==> config.mk <==
export PLATFORM = ihp-sg13g2
export DESIGN_NAME = serial_digit_adder
export DESIGN_NICKNAME = d
export VERILOG_FILES = /design/src/rtl/adder_pkg.sv /design/src/rtl/digit_adder.sv /design/src/rtl/serial_digit_adder.sv
export SDC_FILE = /design/constraint.sdc
export NUM_CORES = 1
export LEC_CHECK = 0
export ABC_AREA = 0
export BUFFER_PORTS_ARGS = -buffer_cell sg13g2_buf_4
export CAP_MARGIN = 20
export CORE_MARGIN = 30
export CORE_UTILIZATION = 37
export DETAILED_ROUTE_END_ITERATION = 7
export PLACE_DENSITY = 0.67
export SETUP_SLACK_MARGIN = 0.2
export SLEW_MARGIN = 25
export SYNTH_ARGS = -nofsm -noshare
export SYNTH_HDL_FRONTEND = slang
export SYNTH_HIERARCHICAL = 1
export SYNTH_SLANG_ARGS = --single-unit
==> constraint.sdc <==
create_clock -name clk -period 2.85 [get_ports clk]
set_clock_uncertainty 0.2 [all_clocks]
set_input_delay 0.1425 -clock clk [delete_from_list [all_inputs] [get_ports clk]]
set_output_delay 0.1425 -clock clk [all_outputs]
set_load 0.01 [all_outputs]
==> src/rtl/adder_pkg.sv <==
// Shared definitions for the serial digit adder: FSM encoding and step-counter sizing.
package adder_pkg;

  localparam logic [1:0] IDLE = 2'd0;
  localparam logic [1:0] RUN  = 2'd1;
  localparam logic [1:0] DONE = 2'd2;

  // A single-step operation still needs a one-bit counter.
  function automatic int unsigned step_width(int unsigned nstep);
    return (nstep > 1) ? $clog2(nstep) : 1;
  endfunction

endpackage

==> src/rtl/digit_adder.sv <==
// Combinational DIGIT-bit ripple-carry adder built from gate primitives.
module digit_adder #(
  parameter int unsigned DIGIT = 2
) (
  input  logic [DIGIT-1:0] a,
  input  logic [DIGIT-1:0] b,
  input  logic             cin,
  output logic [DIGIT-1:0] s,
  output logic             cout,
  output logic             c_msb
);

  logic [DIGIT:0]   c;
  logic [DIGIT-1:0] p;
  logic [DIGIT-1:0] g;
  logic [DIGIT-1:0] t;

  assign c[0] = cin;

  for (genvar i = 0; i < DIGIT; i++) begin : g_fa
    xor u_xp (p[i], a[i], b[i]);
    xor u_xs (s[i], p[i], c[i]);
    and u_ag (g[i], a[i], b[i]);
    and u_at (t[i], p[i], c[i]);
    or  u_oc (c[i+1], g[i], t[i]);
  end

  assign cout  = c[DIGIT];
  assign c_msb = c[DIGIT-1];

endmodule

==> src/rtl/serial_digit_adder.sv <==
// Multi-cycle adder/subtractor: DIGIT bits per clock through a carry flip-flop,
// with start/busy/done handshake and an accumulate mode that reuses the last sum.
module serial_digit_adder #(
  parameter int unsigned WIDTH = 8,
  parameter int unsigned DIGIT = 2
) (
  input  logic             clk,
  input  logic             reset,
  input  logic             start,
  input  logic             sub,
  input  logic             acc_mode,
  input  logic [WIDTH-1:0] a,
  input  logic [WIDTH-1:0] b,
  output logic             busy,
  output logic             done,
  output logic [WIDTH-1:0] sum,
  output logic             carry_out,
  output logic             overflow
);
  import adder_pkg::*;

  localparam int unsigned NSTEP = WIDTH / DIGIT;
  localparam int unsigned SW    = step_width(NSTEP);

  logic [1:0]       state_q, state_d;
  logic [SW-1:0]    step_q;
  logic [WIDTH-1:0] opa_q, opb_q, res_q, res_next;
  logic [WIDTH-1:0] sum_q;
  logic             carry_q, cout_q, ovf_q;
  logic             accept, last;
  logic [DIGIT-1:0] dsum;
  logic             dcout, dcmsb;

  assign accept = start && (state_q == IDLE || state_q == DONE);
  assign last   = (state_q == RUN) && (step_q == SW'(NSTEP - 1));

  digit_adder #(
    .DIGIT(DIGIT)
  ) u_digit (
    .a    (opa_q[DIGIT-1:0]),
    .b    (opb_q[DIGIT-1:0]),
    .cin  (carry_q),
    .s    (dsum),
    .cout (dcout),
    .c_msb(dcmsb)
  );

  // New digits enter at the top so the first (least significant) digit ends up at bit 0.
  assign res_next = (res_q >> DIGIT) | (WIDTH'(dsum) << (WIDTH - DIGIT));

  always_comb begin
    state_d = state_q;
    case (state_q)
      IDLE:    if (start) state_d = RUN;
      RUN:     if (last) state_d = DONE;
      DONE:    state_d = start ? RUN : IDLE;
      default: state_d = IDLE;
    endcase
  end

  always_ff @(posedge clk) begin
    if (reset) begin
      state_q <= IDLE;
      step_q  <= '0;
      opa_q   <= '0;
      opb_q   <= '0;
      res_q   <= '0;
      carry_q <= 1'b0;
      sum_q   <= '0;
      cout_q  <= 1'b0;
      ovf_q   <= 1'b0;
    end else begin
      state_q <= state_d;
      if (accept) begin
        opa_q   <= acc_mode ? sum_q : a;
        opb_q   <= sub ? ~b : b;
        carry_q <= sub;
        step_q  <= '0;
      end else if (state_q == RUN) begin
        opa_q   <= opa_q >> DIGIT;
        opb_q   <= opb_q >> DIGIT;
        res_q   <= res_next;
        carry_q <= dcout;
        step_q  <= step_q + SW'(1);
        if (last) begin
          sum_q  <= res_next;
          cout_q <= dcout;
          ovf_q  <= dcmsb ^ dcout;
        end
      end
    end
  end

  assign busy      = (state_q == RUN);
  assign done      = (state_q == DONE);
  assign sum       = sum_q;
  assign carry_out = cout_q;
  assign overflow  = ovf_q;

endmodule

==> results of run 1 <==
## sequential cells by signal (all words and copies together) (netlist names)
| register | cells |
|---|---|
| sum | 8 |
| step_q | 2 |
| carry_out | 1 |
| res_q | 6 |
| overflow | 1 |
| carry_q | 1 |
| opa_q | 8 |
| opb_q | 8 |
| state_q | 2 |
## cell usage in the layout (no fill, tap or decap), drive strengths merged, types with 11 or more instances in the layout
cell / Yosys / final
buf: 17 / 63
nand3: 18 / 18
mux2: 11 / 11
a21oi: 35 / 35
nand2: 18 / 18
dfrbpq: 37 / 37
tiehi: 1 / 37
o21ai: 12 / 12
inv: 13 / 16
dlygate4sd3: 0 / 20
## final cells by class
cell class,instances,area (sq um)
sequential,37,1810
clock buffer,9,131
inverter,13,72.6
timing repair buffer,74,951
fill,554,4500
multi-input combinational,144,1500
tie,37,269
clock inverter,3,16.3
## routing by layer
| metal | up-vias | track usage, % |
|---|---|---|
| Metal1 | 927 | - |
| Metal2 | 745 | 9.74 |
| Metal3 | 19 | 6.88 |
| Metal4 | 0 | 0 |
| Metal5 | - | 0 |
## worst paths after layout
| path | startpoint | endpoint | depth (start not counted) |
|---|---|---|---|
| worst min register to register | res_q[3] | res_q[3] | 2 |
| worst max register to register | state_q[0] | opa_q[4] | 7 |
| worst max-delay path | state_q[0] | opa_q[4] | 7 |
| worst min-delay path | sub | opb_q[0] | 4 |
## cell usage after synthesis
cell      instances  area (sq um)
inv_2             1          7.26
nand2b_2          1          14.5
nand3b_1          1          12.7
nor3_1            6          54.4
xnor2_1           5          72.6
xor2_1            9           131
nor2b_1           3          27.2
o21ai_1          12           109
buf_4             1          14.5
nor2_1            3          21.8
a21o_1            1          12.7
buf_2             4          36.3
and2_1            2          18.1
mux2_1           11           200
inv_1            12          65.3
a21oi_1          34           308
nand2_1          18           131
a22oi_1           5          54.2
nand3_1          18           163
buf_1             9          65.3
dfrbpq_1         37          1810
a221oi_1          5          72.6
or2_1             1          9.07
tiehi             1          7.26
nand2b_1          7          63.5
buf_8             3          70.8
nor2_2            1          10.9
a21oi_2           1          14.5
## through the flow
step / total power, mW / hold WS [ps] / setup WS, ps
final: 1.11 / 2.75 / 1100
after global routing: 1.15 / 12.7 / 1000
after CTS: 1.12 / 2.19 / 1080
after detailed placement: 0.861 / 87.0 / 1450
after global placement: 0.859 / 85.6 / 1510
after floorplan: 0.829 / 58.0 / 1790
## worst reg2reg max path, stage by stage (launching register included)
cell           delay [ps]
dfrbpq_1              240
nand2b_2               70
inv_2                  40
buf_1                 160
buf_1                 190
mux2_1                200
a221oi_1              130
dlygate4sd3_1         390
## what timing repair did
item                                    in CTS  in global routing
endpoints found under the setup margin       0                  0
gates resized for setup                      0                  0
hold endpoints to repair                    16                  0
hold buffers                                20                  0
## power by group through the flow
stage | logic, mW | registers, mW | clock network [mW]
floorplan | 0.0822 | 0.747 | 0
global placement | 0.109 | 0.750 | 0
detailed placement | 0.110 | 0.751 | 0
CTS | 0.129 | 0.742 | 0.246
global route | 0.142 | 0.743 | 0.266
finish | 0.129 | 0.742 | 0.239
## logic make-up (layout without fill, tap and decap cells)
kind of cell | after synthesis | in the layout | synth area share (%)
and+or+nand+nor | 61 | 61 | 14.7
AOI/OAI and AO/OA | 58 | 58 | 16.0
DFF | 37 | 37 | 50.6
buffers and inverters | 30 | 99 | 7.25
xor gates and xnor gates | 14 | 14 | 5.68
muxes | 11 | 11 | 5.58
other | 1 | 37 | 0.203
==> impl_metrics.json, run 1 <==
{
  "hold_class": "input port to register",
  "drt-metal2-wl_um": 3580,
  "drc": 0,
  "max_stage_delay_ps": 390,
  "overflow": 0,
  "yosysSeqAreaShare_pct": 50.6,
  "path_max_fanout": 7,
  "syn_area_per_cell_sq_um": 16.9,
  "ant_nets": 0,
  "crit_top_cell": "buf_1",
  "layout.cells.non_filler": 317,
  "grt_max_degree": 9,
  "clk_pin_slew_worst_paths_ps": 40,
  "fp.dieArea_sq_um": 25100,
  "status": "complete, no violations",
  "routed.top_layer": "Metal4",
  "drt_iter0_drc": 83,
  "max_cap_violations": 0,
  "p_int_uw": 918,
  "hold_viol": 0,
  "die_width_um": 158,
  "syn_area_sq_um": 3580,
  "clock_latency_ps": 230,
  "globalRouteTotalUtil_pct": 4.08,
  "rows": 25,
  "path_delay_family": "buffers and inverters",
  "cts_setup_buffers": 0,
  "syn_inst": 212,
  "grt_first_pass_wirelength_um": 11100,
  "antenna_found_initial": 0,
  "worstSetupStartpointType": "register",
  "via_per_inst": 5.33,
  "fmax_mhz": 571,
  "wirelength_um": 7020,
  "leakage_nw": 304,
  "path_class": "register to register",
  "cp.arrival_ps": 1660,
  "max_slew_margin_pct": 90.9,
  "dp_hpwl_um": 5570,
  "seqPwrFrac_pct": 66.8,
  "tapCellCount": 0,
  "root_buffer": "buf_4",
  "p_comb_share_pct": 11.6,
  "fin_setup_tns_ps": 0,
  "cts_tree": "done",
  "powerDensity_nw_per_um2": 234,
  "final_util_pct": 51.4,
  "fin_crit_sh_pct": 61.4,
  "critPathRequiredTime_ps": 2760,
  "worst-r2r-setup-slack_ps": 1100,
  "gp_congestion": 0.519,
  "rsz0062_at_grt": "false",
  "vias": 1691,
  "finalSetupViolCount": 0,
  "tightestPinTransition_ps": 229,
  "power_frac_clock_pct": 21.6,
  "placed_cell_area_sq_um": 4280,
  "clock_path_buffers": 2,
  "grt_pass1_vias": 1774,
  "final_cell_area_sq_um": 4750,
  "n_antenna_cell": 0,
  "final_nets": 337,
  "numCtsBuffers": 9,
  "drv_fanout": 0,
  "timing.final.crit_period_ps": 1750,
  "synth-seq-cells": 37,
  "start_util_pct": 38.7,
  "power_switching_uw": 193,
  "htreeDepth": 3,
  "clock_sinks": 37,
  "wl_metal4_um": 57,
  "io_buffers": 32,
  "firstDrtPassIters": 4,
  "coreArea_sq_um": 9250,
  "ios": 33,
  "die_y_um": 158,
  "sw_frac_of_total_pct": 17.3,
  "placedCellCount": 285,
  "area_growth_syn_to_layout_pct": 32.7,
  "avgRoutedWirePerCell_um": 22.1,
  "irDropWorstVdd_uv": 1630,
  "path_cells": "nand2b_2 > inv_2 > buf_1 > buf_1 > mux2_1 > a221oi_1 > dlygate4sd3_1",
  "wl_metal3_um": 3380,
  "netlist-cell-type-count": 28,
  "drive_gt1_share_pct": 14.2,
  "slew_viol_final": 0,
  "worst_setup_path_end_kind": "register",
  "critPathBufInv": 4,
  "cpMaxStageDelayCell": "dlygate4sd3_1",
  "yosysWarnings": 4
}
No activity file was read; power rests on OpenSTA's default activity.
==> inputs of run 2 (changes only) <==
Clock period 2.85 ns to 1.7 ns, I/O delays scaled along.
==> run 2 against run 1 <==
  * Maximum frequency is 35% higher
  * Via count is 5.4% higher
  * Sequential power is 67% higher
  * Largest power group unchanged
==> impl_metrics.json, run 2 (synthesis gave the netlist of run 1 again) <==
{
  "final_util_pct": 51.6,
  "status": "complete, no violations",
  "leakage_nw": 306,
  "cpMaxStageDelayCell": "buf_1",
  "worstSetupStartpointType": "register",
  "drc": 0,
  "n_antenna_cell": 0,
  "cts_hold_buf": 22,
  "tightestPinTransition_ps": 246,
  "max_stage_delay_ps": 230,
  "final_nets": 338,
  "clk_pin_slew_worst_paths_ps": 40,
  "grt_max_degree": 9,
  "ios": 33,
  "hold_class": "input port to register",
  "worst_setup_path_end_kind": "register",
  "via_per_inst": 5.61,
  "firstDrtPassIters": 4,
  "setup_slack_ps": 403,
  "min_from": "sub",
  "overflow": 0,
  "path_cells": "nand2b_2 > buf_1 > buf_1 > mux2_1 > a21oi_1",
  "start_util_pct": 38.7,
  "slew_viol_final": 0,
  "tapCellCount": 0,
  "crit_top_cell": "buf_1",
  "root_buffer": "buf_4",
  "htreeDepth": 3,
  "hold_viol": 0,
  "finalSetupViolCount": 0,
  "critPathRequiredTime_ps": 1600,
  "cts_setup_buffers": 0,
  "coreArea_sq_um": 9250,
  "fin_setup_tns_ps": 0,
  "area_growth_syn_to_layout_pct": 33.5,
  "mostFrequentLayoutCells": "buf_4 (41), dfrbpq_1 (37), tiehi (37), a21oi_1 (34), dlygate4sd3_1 (22)",
  "die_y_um": 158,
  "wirelength_um": 7580,
  "ant_nets": 0,
  "io_buffers": 32,
  "path_class": "register to register",
  "timing.final.crit_period_ps": 1300,
  "die_width_um": 158,
  "numCtsBuffers": 9,
  "cp-startpoint": "state_q[1]",
  "dp_hpwl_um": 5920,
  "total_power_mw": 1.87,
  "path_max_fanout": 8,
  "drive_gt1_share_pct": 14.2,
  "grt_first_pass_wirelength_um": 11700,
  "drv_fanout": 0,
  "antenna_found_initial": 0,
  "clock_latency_ps": 230,
  "max_cap_violations": 0,
  "r2r-start": "state_q[1]",
  "irDropWorstVdd_uv": 2240,
  "grt_pass1_vias": 1832,
  "globalRouteTotalUtil_pct": 4.31,
  "clock_sinks": 37,
  "rows": 25,
  "fp.dieArea_sq_um": 25100,
  "mostFrequentLayoutCell": "buf_4",
  "drt_iter0_drc": 105,
  "fmax_mhz": 771,
  "cp.arrival_ps": 1200,
  "clock_path_buffers": 2,
  "avgRoutedWirePerCell_um": 23.8,
  "post_cts_resized": 0,
  "gp_congestion": 0.509,
  "fin_crit_sh_pct": 76.3,
  "max_slew_margin_pct": 90.2,
  "pre_cts_ws_ps": 432,
  "powerDensity_nw_per_um2": 391,
  "cts_tree": "done",
  "rsz0062_at_grt": "false",
  "vias": 1783
}
## run 2: cell count changes in the layout (fill, tap and decap cells not counted), sizes merged
cell	previous run	this run
dlygate4sd3	20	22
buf	63	62
## run 2: per-stage QoR
step,hold slack (ps),cell area [sq um],std cells
finish,87.8,4780,318
global route,104,4780,318
global placement,43.9,4270,284
CTS,89.3,4780,318
detailed placement,45.9,4270,284
floorplan,0.460,3840,248
## run 2: power breakdown
| group | internal [mW] | total [mW] | switching [mW] |
|---|---|---|---|
| sequential | 1.23 | 1.24 | 0.0196 |
| clock | 0.199 | 0.401 | 0.202 |
| combinational | 0.115 | 0.221 | 0.105 |
## run 2: path summary, 6_finish.rpt
path / slack (ps) / end / depth (start not counted)
worst max-delay path: 400 / carry_q / 5
worst min-delay path: 90 / carry_q / 4
worst max register to register: 400 / carry_q / 5
worst min register to register: 100 / opb_q[6] / 2
## run 2: area by class of cell
class,count,area [sq um]
Timing Repair Buffer,75,976
Clock inverter,3,16.3
Sequential cell,37,1810
Inverter,13,72.6
Tie cell,37,269
Multi-Input combinational cell,144,1500
Clock buffer,9,131
Fill cell,541,4480
## run 2: per-layer routing
metal | up-vias | routed length, um | track usage (%)
Metal1 | 931 | - | -
Metal5 | - | 0 | 0
Metal3 | 56 | 3470 | 7.00
Metal2 | 796 | 3840 | 10.6
Metal4 | 0 | 276 | 0.0370
## run 2: worst max-delay path, delay by kind of cell, from the launching register on
| kind | cells | cell delay, ps |
|---|---|---|
| buffers and inverters | 2 | 380 |
| multiplexers | 1 | 210 |
| flip-flops | 1 | 200 |
| AND/OR/NAND/NOR | 1 | 110 |
| AO/OA/AOI/OAI | 1 | 70 |
==> inputs of run 3 (changes only) <==
Clock period 1.7 ns to 1.2 ns, I/O delays scaled along.
==> run 3 against run 2 <==
  * Maximum frequency rose by 14%
  * Critical path depth rose by 2
  * Sequential share of layout area fell by 4.0 points
  * Via count increased by 2.9%
  * Hold slack worse by 85 ps
  * Sequential cell count stayed put
  * Clock-buffer cell count increased by 2
  * Final cell count rose by 10%
  * Design area grew 12%
  * Setup slack worse by 340 ps
  * Critical path type unchanged
  * Largest cell class unchanged
  * Highest routed layer unchanged
==> impl_metrics.json, run 3 (synthesis gave the netlist of run 1 again) <==
{
  "drc": 0,
  "rsz0062_at_grt": "true",
  "leakage_nw": 283,
  "worstSetupStartpointType": "register",
  "timing.rr.end": "step_q[0]",
  "critPathBufInv": 4,
  "gp_congestion": 0.512,
  "worst-path-stages": 7,
  "max_cap_violations": 0,
  "whs_endpoint": "opa_q[1]",
  "globalRouteTotalUtil_pct": 4.42,
  "die_width_um": 158,
  "fmax_mhz": 881,
  "clock_path_buffers": 2,
  "area_growth_syn_to_layout_pct": 49.9,
  "irDropWorstVdd_uv": 4270,
  "worstRegToRegCells": 7,
  "dp_hpwl_um": 5580,
  "grt_pass1_vias": 1946,
  "fin_crit_sh_pct": 94.6,
  "final_cell_area_sq_um": 5370,
  "min_from": "acc_mode",
  "path_delay_family": "buffers and inverters",
  "cp.arrival_ps": 1040,
  "htreeDepth": 3,
  "tightestPinTransition_ps": 187,
  "setup_slack_ps": 65.3,
  "drt_iter0_drc": 116,
  "antenna_found_initial": 0,
  "path_class": "register to register",
  "ios": 33,
  "cpMaxStageDelayCell": "dfrbpq_1",
  "clock_latency_ps": 230,
  "start_util_pct": 38.7,
  "total_power_mw": 2.80,
  "worstHoldPathCells": 4,
  "tapCellCount": 0,
  "vias": 1834,
  "r2r-start": "state_q[1]",
  "hold_viol": 0,
  "rows": 25,
  "critPathRequiredTime_ps": 1100,
  "via_per_inst": 5.23,
  "placed_cell_area_sq_um": 4340,
  "drive_gt1_share_pct": 25.9,
  "clk_pin_slew_worst_paths_ps": 40,
  "coreArea_sq_um": 9250,
  "worst_setup_path_end_kind": "register",
  "finalSetupViolCount": 0,
  "worst_hold_slack_ps": 2.36,
  "firstDrtPassIters": 4,
  "avgRoutedWirePerCell_um": 22.8,
  "path_cells": "nand2b_2 > inv_4 > buf_8 > buf_1 > buf_8 > xnor2_1 > nor3_2",
  "n_antenna_cell": 0,
  "cts_tree": "done",
  "grt_first_pass_wirelength_um": 12100,
  "powerDensity_nw_per_um2": 521,
  "overflow": 0,
  "crit_top_cell": "buf_8",
  "slew_viol_final": 0,
  "numCtsBuffers": 9,
  "final_nets": 369,
  "status": "complete, no violations",
  "grt_max_degree": 9,
  "pre_cts_ws_ps": -2.38,
  "timing.final.crit_period_ps": 1130,
  "hold_class": "input port to register",
  "mostFrequentLayoutCell": "buf_4",
  "ant_nets": 0,
  "max_slew_margin_pct": 92.6,
  "worst-r2r-setup-slack_ps": 70,
  "io_buffers": 32,
  "drv_fanout": 0,
  "wirelength_um": 7990,
  "fp.dieArea_sq_um": 25100,
  "clock_sinks": 37,
  "fin_setup_tns_ps": 0,
  "mostFrequentLayoutCells": "buf_4 (43), tiehi (37), dfrbpq_1 (33), buf_1 (31), a21oi_1 (29)",
  "die_y_um": 158,
  "path_max_fanout": 5,
  "root_buffer": "buf_4",
  "max_stage_delay_ps": 180
}
[run 3: cell count changes in the layout (fill, tap and decap cells not counted), sizes merged]
cell / before / now
dlygate4sd3: 22 / 23
buf: 62 / 94
[run 3: worst max-delay path by stage]
stage                from        end  slack [ps]
3_5_place_dp   state_q[1]  carry_out          -2
5_1_grt        state_q[1]  step_q[0]          20
4_1_cts        state_q[1]       busy         110
6_report       state_q[1]  step_q[0]          70
3_3_place_gp   state_q[1]   overflow          50
2_1_floorplan  state_q[1]   opa_q[0]         170
[run 3: worst register-to-register path, stage delays in order (launching register included)]
cell and delay [ps]:
dfrbpq_1 180, nand2b_2 160, inv_4 60, buf_8 80, buf_1 90, buf_8 80, xnor2_1 70, nor3_2 80
[run 3: area by class of cell]
cell class | instances | area, sq um
tie cells | 37 | 269
clock buffers | 11 | 145
clock inverters | 3 | 16.3
fillers | 499 | 3890
repair buffers | 106 | 1450
inverters | 13 | 78.0
multi-input cells | 144 | 1590
flip-flops and latches | 37 | 1820
[run 3: where the power goes]
part / switching [mW] / internal (mW) / total (mW)
sequential: 0.0263 / 1.74 / 1.76
clock: 0.297 / 0.301 / 0.598
combinational: 0.185 / 0.249 / 0.434
total: 0.508 / 2.29 / 2.80
[run 3: repair_timing]
item | in CTS | in global routing
hold buffers | 23 | 1
setup buffers | 17 | 8
pin swaps | 9 | 11
hold endpoints to repair | 35 | 4
endpoints found under the setup margin | 35 | 38
resized for setup | 27 | 24
[run 3: routing by layer]
| metal | up-vias | global-route usage, % | routed length (um) |
|---|---|---|---|
| Metal3 | 45 | 7.43 | 3550 |
| Metal2 | 793 | 10.4 | 4140 |
| Metal4 | 0 | 0.148 | 298 |
| Metal1 | 996 | - | - |
| Metal5 | - | 0 | 0 |
[run 3: stage by stage]
stage / utilization (%) / std cells
floorplan: - / 248
global placement: 46.9 / 289
detailed placement: 46.9 / 289
CTS: 55.6 / 343
global route: 58.0 / 351
finish: 58.0 / 351
